<file path="src/rtl/msg_frame_ctrl.sv">
// msg_frame_ctrl: splits one AXI-Stream packet into length-prefixed messages and forwards
// payload beats with per-message byte masks through a one-deep output register slice.
module msg_frame_ctrl #(
    parameter int TDATA_WIDTH = 64,
    parameter int TKEEP_WIDTH = 8,
    parameter int MAX_LEN     = 1500
) (
    input  logic                   clk,
    input  logic                   rst,
    input  logic                   s_tvalid,
    output logic                   s_tready,
    input  logic [TDATA_WIDTH-1:0] s_tdata,
    input  logic [TKEEP_WIDTH-1:0] s_tkeep,
    input  logic                   s_tlast,
    output logic                   m_valid,
    input  logic                   m_ready,
    output logic [TDATA_WIDTH-1:0] m_data,
    output logic [TKEEP_WIDTH-1:0] m_keep,
    output logic                   m_sop,
    output logic                   m_eop,
    output logic                   count_en,
    output logic                   msg_valid,
    output logic [15:0]            msg_len,
    output logic                   pkt_done,
    output logic                   err,
    output logic [1:0]             err_code
);
    localparam logic [1:0] IDLE     = 2'd0;
    localparam logic [1:0] MSG_HDR  = 2'd1;
    localparam logic [1:0] MSG_BODY = 2'd2;
    localparam logic [1:0] DRAIN    = 2'd3;
    localparam logic [15:0] MAX_L   = 16'(MAX_LEN);

    logic [1:0]  state, state_n, code;
    logic [15:0] msg_rem, byte_rem, fld, rem_n, msg_rem_n;
    logic [3:0]  take;
    logic [7:0]  keep;
    logic        in_hdr, acc, fin, len_bad, mask_bad;
    logic        fwd, eop, ok, e, done, m_ok;

    assign fld       = s_tdata[15:0];
    assign in_hdr    = state == MSG_HDR;
    assign s_tready  = rst & (state == DRAIN | !m_valid | m_ready);
    assign acc       = s_tvalid & s_tready;
    // Header beat carries the 2-byte length, so at most 6 payload bytes start at lane 2.
    assign take      = in_hdr ? (fld > 16'd6 ? 4'd6 : fld[3:0]) : (byte_rem > 16'd8 ? 4'd8 : byte_rem[3:0]);
    assign keep      = in_hdr ? 8'hFC & (8'hFF >> (4'd6 - take)) : 8'hFF >> (4'd8 - take);
    assign rem_n     = (in_hdr ? fld : byte_rem) - {12'd0, take};
    assign fin       = rem_n == 16'd0;
    assign len_bad   = fld == 16'd0 || fld > MAX_L;
    assign mask_bad  = |(keep & ~s_tkeep);
    assign msg_rem_n = msg_rem - 16'd1;
    assign count_en  = m_valid & m_sop;
    assign msg_valid = m_valid & m_ready & m_eop & m_ok;

    always_comb begin
        state_n = state;
        fwd     = 1'b0;
        eop     = 1'b0;
        ok      = 1'b0;
        e       = 1'b0;
        code    = err_code;
        done    = 1'b0;
        if (acc) begin
            if (state == IDLE) begin
                if (fld == 16'd0) begin
                    e       = 1'b1;
                    code    = 2'd1;
                    state_n = s_tlast ? IDLE : DRAIN;
                end else if (s_tlast) begin
                    e    = 1'b1;
                    code = 2'd2;
                end else begin
                    state_n = MSG_HDR;
                end
            end else if (state == DRAIN) begin
                state_n = s_tlast ? IDLE : DRAIN;
            end else if ((in_hdr && len_bad) || mask_bad) begin
                e       = 1'b1;
                code    = (in_hdr && len_bad) ? 2'd1 : 2'd2;
                state_n = s_tlast ? IDLE : DRAIN;
            end else begin
                fwd = 1'b1;
                eop = fin | s_tlast;
                ok  = fin;
                if (!fin) begin
                    e       = s_tlast;
                    code    = s_tlast ? 2'd2 : err_code;
                    state_n = s_tlast ? IDLE : MSG_BODY;
                end else if (msg_rem_n == 16'd0) begin
                    done    = s_tlast;
                    e       = !s_tlast;
                    code    = s_tlast ? err_code : 2'd3;
                    state_n = s_tlast ? IDLE : DRAIN;
                end else begin
                    e       = s_tlast;
                    code    = s_tlast ? 2'd2 : err_code;
                    state_n = s_tlast ? IDLE : MSG_HDR;
                end
            end
        end
    end

    always_ff @(posedge clk or negedge rst) begin
        if (!rst) begin
            state    <= IDLE;
            msg_rem  <= '0;
            byte_rem <= '0;
            msg_len  <= '0;
            err      <= 1'b0;
            err_code <= '0;
            pkt_done <= 1'b0;
            m_valid  <= 1'b0;
            m_data   <= '0;
            m_keep   <= '0;
            m_sop    <= 1'b0;
            m_eop    <= 1'b0;
            m_ok     <= 1'b0;
        end else begin
            state    <= state_n;
            err      <= e;
            err_code <= code;
            pkt_done <= done;
            if (acc && state == IDLE)
                msg_rem <= fld;
            else if (fwd && ok)
                msg_rem <= msg_rem_n;
            if (fwd)
                byte_rem <= rem_n;
            if (fwd && in_hdr)
                msg_len <= fld;
            if (fwd) begin
                m_valid <= 1'b1;
                m_data  <= s_tdata;
                m_keep  <= keep;
                m_sop   <= in_hdr;
                m_eop   <= eop;
                m_ok    <= ok;
            end else if (m_ready) begin
                m_valid <= 1'b0;
            end
        end
    end
endmodule

</file>
<file path="config.mk">
export PLATFORM = ihp-sg13g2
export DESIGN_NAME = msg_frame_ctrl
export DESIGN_NICKNAME = d
export VERILOG_FILES = /design/src/rtl/msg_frame_ctrl.sv
export SDC_FILE = /design/constraint.sdc
export NUM_CORES = 1
export LEC_CHECK = 0
export ABC_AREA = 1
export BUFFER_PORTS_ARGS = -buffer_cell sg13g2_buf_4
export CORE_UTILIZATION = 30
export DETAILED_ROUTE_END_ITERATION = 6
export GPL_TIMING_DRIVEN = 0
export SLEW_MARGIN = 20
export SYNTH_ARGS = -nofsm -noshare
export SYNTH_HDL_FRONTEND = slang
export SYNTH_SLANG_ARGS = --single-unit
</file>
<file path="constraint.sdc">
create_clock -name clk -period 2.2 [get_ports clk]
set_input_delay 0.33 -clock clk [delete_from_list [all_inputs] [get_ports clk]]
set_output_delay 0.33 -clock clk [all_outputs]
set_load 0.01 [all_outputs]
</file>
==> results.toml, run 1 <==
[worst_setup_path]
crit_required_ns = 2.44
r2r_cells = 24
max_stage_delay_ns = 0.19
path_cells = "inv_2 -> nand2_2 -> buf_8 -> buf_16 -> buf_16 -> buf_16 -> nand2_2 -> o21ai_1 -> nor2_1 -> inv_1 -> nor3_2 -> buf_8 -> nand2_2 -> nand2_2 -> nand3_1 -> nor2_2 -> nor2b_2 -> buf_2 -> nand3_1 -> nor2_2 -> nor2_1 -> inv_2 -> nand2_1 -> nand2_1"
arrival_ns = 2.55
r2r-end = "err_code[1]"
reg2reg_slack_ns = -0.11
reg2reg_from = "state[1]"
crit_slowest_cell = "dfrbpq_2"
cp-start-kind = "register"
criticalPathCategory = "reg -> reg"
crit_path_end_kind = "register"
path_max_fanout = 8
path_common_cell = "nand2_2"

[logic_synthesis]
syn_nets = 835
syn_area_sq_um = 12300
synth_comb_area_leader = "simple AND/OR/NAND/NOR gates"
synth_cell_types = 32
ys_seq_area_share_pct = 51.9
netlist_instances = 758
synth.mux.area_fraction_pct = 8.13
synth_xor_area_share_pct = 1.42
ys_ff_latch = 130
synth-simple-area-share_pct = 25.0
syn_avg_cell_area_sq_um = 16.2
yosys_warnings = 1
synthFlopType = "dfrbpq_1"
synth_compound_area_share_pct = 7.79

[run_status]
violations = "fanout limit, setup timing"
status = "finished with violations"

[timing]
rsz0062_at_grt = "yes"
fin_skew_ns = 0.0257
setup_viol_count_final = 74
worst_pin_slew_ns = 0.255
drv_fanout = 1
fin_ws_ns = -0.109
whs_ns = 0.141
relSlewSlack_pct = 89.8
min_period_ns = 2.31
hold_viol = 0
max_freq_ghz = 0.433
fin_crit_sh_pct = 105
drv_slew = 0
setup_tns_ns = -2.09

[clocking]
root_buffer = "buf_8"
holdBufCountCts = 0
path_clk_slew_ns = 0.03
numCtsBuffers = 49
clk-insertion-delay-late_ns = 0.38
htreeDepth = 5
clock-sinks = 130
clk_path_buf_depth = 3
cts_tree = "done"

[routing]
routed_via_density = 5.75
avgRoutedWirePerCell_um = 29.4
metal2_length_um = 16400
drt-initial-drc-count = 289
routed-wl-metal4_um = 1110
num_vias = 6449
drc = 0
postRouteAntennaNets = 0
dr_wl_metal3_um = 15500
dr.pass1.iters = 4
wl_um = 33000

[floorplanning]
start_util_pct = 30.4
core_sq_um = 40400
nWellTaps = 0
io-pin-count = 175
die_w_um = 237
die_area_sq_um = 56300
core.rowCount = 53
die_h_um = 237

[placement]
detailed_place_hpwl_um = 24200
place_congestion = 0.508
portBuffers = 174
placed_cells = 984

[cells_and_area]
final_common_cell = "buf_4"
nNetsFinal = 1199
final_cells = 1122
final_util_pct = 47.1
area_growth_pct = 55.1
n_antenna_cell = 0
layout-drive-gt1-share_pct = 40.2
layout_common_cells = "buf_4, dfrbpq_1, buf_1, nand2_2, nand2_1"

[min_path]
holdPathStages = 2
whs_endpoint = "m_data[18]"
worst_hold_startpoint = "s_tdata[18]"
hp-class = "in -> reg"

[grt]
grt_usage_pct = 7.18
grt-ovfl-total = 0
grt_pass1_wl_um = 45900
grt_max_degree = 17
antenna_found_initial = 0
grt_pass1_vias = 6467

[run]
cap_violations = 0

[power_and_ir_drop]
p_leak_nw = 1530
power.total_mw = 11.0
peakVddDrop_mv = 10.2
power-per-cell-area_nw_per_um2 = 577
[Yosys cell counts (11+ instances only)]
library cell	number	area, sq um
nand2_2	25	272
nand3_1	38	345
nand2_1	154	1120
and2_1	12	109
inv_1	53	288
nor2_1	69	501
nand2b_1	16	145
mux2_1	55	998
a21oi_1	19	172
o21ai_1	81	735
buf_2	11	99.8
dfrbpq_1	130	6370
[per-stage QoR]
stage / setup slack [ns] / cell area [sq um]
6_report: -0.109 / 19000
5_1_grt: -0.296 / 19000
4_1_cts: 0.00171 / 17500
3_5_place_dp: -1.02 / 15200
3_3_place_gp: -0.376 / 14800
2_1_floorplan: 0.146 / 12300
[area by class of cell]
cell class                      count  area, sq um
Buffer                             26          697
Clock buffer                       49         1500
Clock inverter                      2         10.9
Fill cell                        2296        21400
Inverter                           62          394
Multi-Input combinational cell    538         5590
Sequential cell                   130         6380
Timing Repair Buffer              315         4460
[per-layer routing]
| metal | vias to the layer above | track usage (%) | share of wire (%) |
|---|---|---|---|
| Metal3 | 188 | 12.4 | 47 |
| Metal2 | 2943 | 16.5 | 50 |
| Metal5 | - | 0 | 0.0030 |
| Metal1 | 3316 | - | - |
| Metal4 | 2 | 0.124 | 3.4 |
[critical path: cells and delay by family, from the launching register on]
kind	cells	cell delay [ns]
simple gates	14	1.18
buf+inv	9	0.74
flops	1	0.19
compound gates	1	0.07
[repair_timing]
item,CTS,global route
gates resized for setup,104,157
setup buffers,41,62
pin swaps,26,47
setup endpoints to repair,130,119
[worst max path at each step]
stage / from / endpoint / slack, ns / depth (start not counted)
detailed placement: state[1] / m_data[51] / -1.02 / 21
global placement: s_tdata[11] / msg_rem[12] / -0.38 / 22
finish: state[1] / err_code[1] / -0.11 / 24
CTS: state[1] / msg_rem[13] / 0.002 / 24
floorplan: s_tdata[9] / byte_rem[6] / 0.15 / 20
global route: state[1] / err_code[0] / -0.30 / 24
[power breakdown]
group          switching (mW)  total, mW  internal [mW]
Clock                   0.899       3.06           2.16
Sequential              0.356       4.68           4.33
Combinational            1.54       3.24           1.70
[registers in the layout, indices dropped and copies added, names as in the netlist]
signal,count
m_keep,8
err,1
m_eop,1
err_code,2
msg_len,16
m_sop,1
byte_rem,16
state,2
m_valid,1
m_ok,1
msg_rem,16
pkt_done,1
m_data,64
[cells by family (layout without fill, tap and decap cells)]
family / count (synthesis) / after routing
compound gates: 104 / 104
xor+xnor: 12 / 12
buf+inv: 90 / 454
flops: 130 / 130
mux: 55 / 55
simple gates: 367 / 367
Power figures use the tool's default switching activity.
==> run 2, diff against run 1 <==
Settings changed: RECOVER_POWER from default to 25.
==> run 2 against run 1 <==
The flow still finishes with violations (fanout limit, setup timing). Cell area hardly changed. Global-route usage stayed put. Utilization hardly changed. Power hardly changed. Die area stayed put. Combinational power hardly changed. Register-to-register slack hardly changed. Non-clock buffer count stayed put. Hold slack hardly changed. Setup slack better by 0.013 ns. Clock skew hardly changed. Critical path depth stayed put. Critical endpoint unchanged.
==> results.toml, run 2 (same netlist as run 1, synthesis figures left out) <==
[worst_setup_path]
path_max_fanout = 8
crit_required_ns = 2.44
arrival_ns = 2.54
r2r_cells = 24
criticalPathCategory = "reg -> reg"
crit_path_end_kind = "register"
cp-start-kind = "register"
reg2reg_slack_ns = -0.1

[timing]
rsz0062_at_grt = "yes"
relSlewSlack_pct = 89.8
worst_pin_slew_ns = 0.255
fin_crit_sh_pct = 104
min_period_ns = 2.30
drv_fanout = 1
fin_skew_ns = 0.0254
max_freq_ghz = 0.435
fin_ws_ns = -0.0969
hold_viol = 0
setup_tns_ns = -1.80
setup_viol_count_final = 70
drv_slew = 0

[clocking]
numCtsBuffers = 49
cts_tree = "done"
path_clk_slew_ns = 0.03
htreeDepth = 5
root_buffer = "buf_8"
clk-insertion-delay-late_ns = 0.38
clock-sinks = 130
holdBufCountCts = 0
clk_path_buf_depth = 3

[routing]
wl_um = 33100
routed_via_density = 5.73
avgRoutedWirePerCell_um = 29.5
postRouteAntennaNets = 0
drt-initial-drc-count = 272
num_vias = 6431
dr.pass1.iters = 4
drc = 0

[power_and_ir_drop]
p_leak_nw = 1530
p_comb_share_pct = 29.5
clock_power_share_pct = 27.8
p_sw_share_pct = 25.5
p_sw_mw = 2.80
power.total_mw = 11.0
power-per-cell-area_nw_per_um2 = 577
seq_power_share_pct = 42.7
peakVddDrop_mv = 10.3
p_int_mw = 8.18

[cells_and_area]
largest_register_ffs = 64
nNetsFinal = 1199
final_common_cell = "buf_4"
layout_common_cells = "buf_4, dfrbpq_1, buf_1, nand2_2, nand2_1"
final_cells = 1122
largest_register = "m_data"
layout-drive-gt1-share_pct = 40.0
ff_latch_area_sq_um = 6380
area_growth_pct = 55.0
nFillCells = 2294
multi_input_area_sq_um = 5590
n_antenna_cell = 0
final_util_pct = 47.1

[grt]
metal3_usage_pct = 12.4
gr-max-usage-layer = "Metal2"
antenna_found_initial = 0
gr-usage-metal4_pct = 0.124
grt-ovfl-total = 0
metal2_usage_pct = 16.5
grt_pass1_wl_um = 45900
grt_usage_pct = 7.18
grt_max_degree = 17
grt_pass1_vias = 6467

[floorplanning]
die_area_sq_um = 56300
start_util_pct = 30.4
core.rowCount = 53
die_w_um = 237
die_h_um = 237
core_sq_um = 40400
nWellTaps = 0
io-pin-count = 175

[placement]
portBuffers = 174
place_congestion = 0.508
detailed_place_hpwl_um = 24200
placed_cells = 984

[min_path]
holdPathStages = 2
hp-class = "in -> reg"

[run]
cap_violations = 0

[run_status]
status = "finished with violations"
violations = "fanout limit, setup timing"
-- run 2: routing by layer --
layer	wire [um]	share of wire [%]
Metal2	16600	50
Metal3	15500	47
Metal4	950	2.9
Metal5	48	0.15
-- run 2: timing repair --
item | in CTS | in global routing
pin swaps | 26 | 47
endpoints found under the setup margin | 130 | 119
gates resized for setup | 104 | 157
cloned | 0 | 0
setup buffers | 41 | 62
-- run 2: path summary, 6_finish.rpt --
check | start | to
setup / recovery | state[1] | err_code[1]
hold / removal | s_tdata[18] | m_data[18]
setup reg to reg | state[1] | err_code[1]
hold reg to reg | msg_len[15] | msg_len[15]
max in group asynchronous | rst | msg_rem[12]
min in group asynchronous | rst | msg_rem[3]
-- run 2: area by class of cell --
cell class                      instances  area share (%)
Sequential cell                       130            33.5
Multi-Input combinational cell        538            29.4
Clock inverter                          2          0.0572
Inverter                               62            2.07
Clock buffer                           49            7.90
Timing Repair Buffer                  315            23.4
Buffer                                 26            3.66
-- run 2: power by group through the flow --
stage / sequential, mW / combinational [mW] / clock [mW]
after floorplan: 4.70 / 1.39 / 0
after global placement: 4.65 / 2.59 / 0
after detailed placement: 4.67 / 2.64 / 0
after CTS: 4.65 / 2.86 / 3.08
after global routing: 4.75 / 3.52 / 3.21
final: 4.68 / 3.24 / 3.06
-- run 2: worst max-delay path, cell delays in order, from the launching register on --
cell	delay (ns)
dfrbpq_2	0.19
inv_2	0.04
nand2_2	0.15
buf_8	0.13
buf_16	0.08
buf_16	0.07
buf_16	0.07
nand2_2	0.03
o21ai_1	0.07
nor2_1	0.08
inv_1	0.07
nor3_2	0.11
buf_8	0.11
nand2_2	0.06
nand2_2	0.04
nand3_1	0.11
nor2_2	0.08
nor2b_2	0.14
buf_2	0.11
nand3_1	0.11
nor2_2	0.10
nor2_1	0.07
inv_2	0.05
nand2_1	0.05
nand2_1	0.04
-- run 2: through the flow --
stage	worst slack, ns	area [sq um]	hold WS (ns)
after floorplan	0.146	12300	0.276
after global placement	-0.376	14800	0.268
after detailed placement	-1.02	15200	0.269
after CTS	0.00171	17500	0.119
after global routing	-0.296	19000	0.0668
final	-0.0969	19000	0.140
==> run 3, diff against run 2 <==
Settings changed: CORE_ASPECT_RATIO from default to 1.75.
==> run 3 against run 2 <==
The flow still finishes with violations (fanout limit, setup timing). Cell count fell by 0.18%. Global-route usage grew 0.46 points. Power fell by 0.82%. Via count up 1.6%. Routed wire length is 0.55% higher. Combinational power is 3% lower. Critical path type unchanged. Largest power group unchanged.
==> results.toml, run 3 (same netlist as run 1, synthesis figures left out) <==
[timing]
relSlewSlack_pct = 89.4
hold_viol = 0
drv_fanout = 1
fin_crit_sh_pct = 105
rsz0062_at_grt = "yes"
fin_skew_ns = 0.0160
min_period_ns = 2.30
worst_pin_slew_ns = 0.267
max_freq_ghz = 0.435
setup_viol_count_final = 51
fin_ws_ns = -0.101
drv_slew = 0
setup_tns_ns = -2.40

[worst_setup_path]
arrival_ns = 2.55
cp-start-kind = "register"
r2r_cells = 23
crit_path_end_kind = "register"
crit_required_ns = 2.44
path_max_fanout = 8
criticalPathCategory = "reg -> reg"

[cells_and_area]
layout-drive-gt1-share_pct = 38.5
area_growth_pct = 53.8
layout_common_cells = "buf_4, dfrbpq_1, nand2_1, buf_1, o21ai_1"
final_common_cell = "buf_4"
nFillCells = 2340
final_util_pct = 46.7
multi_input_area_sq_um = 5520
ff_latch_area_sq_um = 6380
nNetsFinal = 1197
largest_register_ffs = 64
largest_register = "m_data"
n_antenna_cell = 0

[routing]
drt-initial-drc-count = 370
postRouteAntennaNets = 0
drc = 0
num_vias = 6537
wl_um = 33300
routed_via_density = 5.84
avgRoutedWirePerCell_um = 29.7
dr.pass1.iters = 4

[floorplanning]
die_w_um = 188
io-pin-count = 175
core_sq_um = 40400
start_util_pct = 30.4
die_area_sq_um = 56900
nWellTaps = 0
die_h_um = 303
core.rowCount = 70

[power_and_ir_drop]
peakVddDrop_mv = 21.6
power.total_mw = 10.9
power-per-cell-area_nw_per_um2 = 577
p_leak_nw = 1530

[clocking]
holdBufCountCts = 0
root_buffer = "buf_8"
htreeDepth = 5
clock-sinks = 130
clk-insertion-delay-late_ns = 0.38
cts_tree = "done"
numCtsBuffers = 49
clk_path_buf_depth = 3
path_clk_slew_ns = 0.03

[grt]
grt_max_degree = 17
grt-ovfl-total = 0
antenna_found_initial = 0
grt_pass1_vias = 6494
grt_pass1_wl_um = 48600
grt_usage_pct = 7.64

[run_status]
violations = "fanout limit, setup timing"
status = "finished with violations"

[placement]
detailed_place_hpwl_um = 24700
place_congestion = 0.529
pre_cts_ws_ns = -1.17
portBuffers = 174

[run]
cap_violations = 0

[min_path]
holdPathStages = 2
hp-class = "in -> reg"
-- run 3: layout make-up --
| class | instances | share of cell area, % |
|---|---|---|
| Buffer | 27 | 3.63 |
| Sequential cell | 130 | 33.8 |
| Multi-Input combinational cell | 538 | 29.2 |
| Timing Repair Buffer | 312 | 23.3 |
| Inverter | 62 | 2.02 |
| Clock inverter | 2 | 0.0577 |
| Clock buffer | 49 | 7.97 |
-- run 3: where the power goes --
group	internal, mW	switching, mW
combinational	1.64	1.51
clock	2.16	0.898
sequential	4.33	0.357
-- run 3: metal layers --
metal   up-vias  wire, um  GRT usage (%)
Metal5        -         0              0
Metal4        0      1860          0.487
Metal3      223     13500           11.0
Metal2     2980     17900           20.2
Metal1     3334         -              -
-- run 3: final timing paths --
check | start | to | slack (ns)
max in group asynchronous | rst | m_data[14] | 1.25
worst min register to register | msg_len[11] | msg_len[11] | 0.28
worst max-delay path | state[1] | msg_len[10] | -0.10
worst max register to register | state[1] | msg_len[10] | -0.10
worst min-delay path | s_tdata[26] | m_data[26] | 0.15
min in group asynchronous | rst | m_data[48] | 0.19
-- run 3: per-stage QoR --
step,std cells,area [sq um],hold slack [ns]
floorplan,758,12300,0.276
finish,1120,18900,0.150
CTS,1093,17800,0.0931
global placement,932,14800,0.269
global route,1120,18900,0.0843
detailed placement,984,15200,0.271
-- run 3: what timing repair did --
| item | in CTS | in global routing |
|---|---|---|
| pin swaps | 40 | 30 |
| setup endpoints to repair | 130 | 126 |
| gates resized for setup | 133 | 99 |
| hold endpoints to repair | 0 | 0 |
| gates cloned | 0 | 0 |
| setup buffers | 62 | 30 |
-- run 3: critical path, stage by stage (launching register included) --
cell and delay, ns:
dfrbpq_2 0.18, inv_1 0.04, nand2_2 0.12, buf_8 0.12, buf_8 0.08, buf_8 0.08, buf_8 0.08, buf_8 0.08
buf_8 0.08, nor2b_2 0.11, buf_1 0.08, nand2_2 0.04, nand2_2 0.06, nand2b_1 0.05, nand2_2 0.05, nor2_2 0.07
nand3_1 0.12, nor2_2 0.10, buf_2 0.11, buf_1 0.07, nand2_2 0.15, buf_8 0.13, buf_16 0.08, o21ai_1 0.09
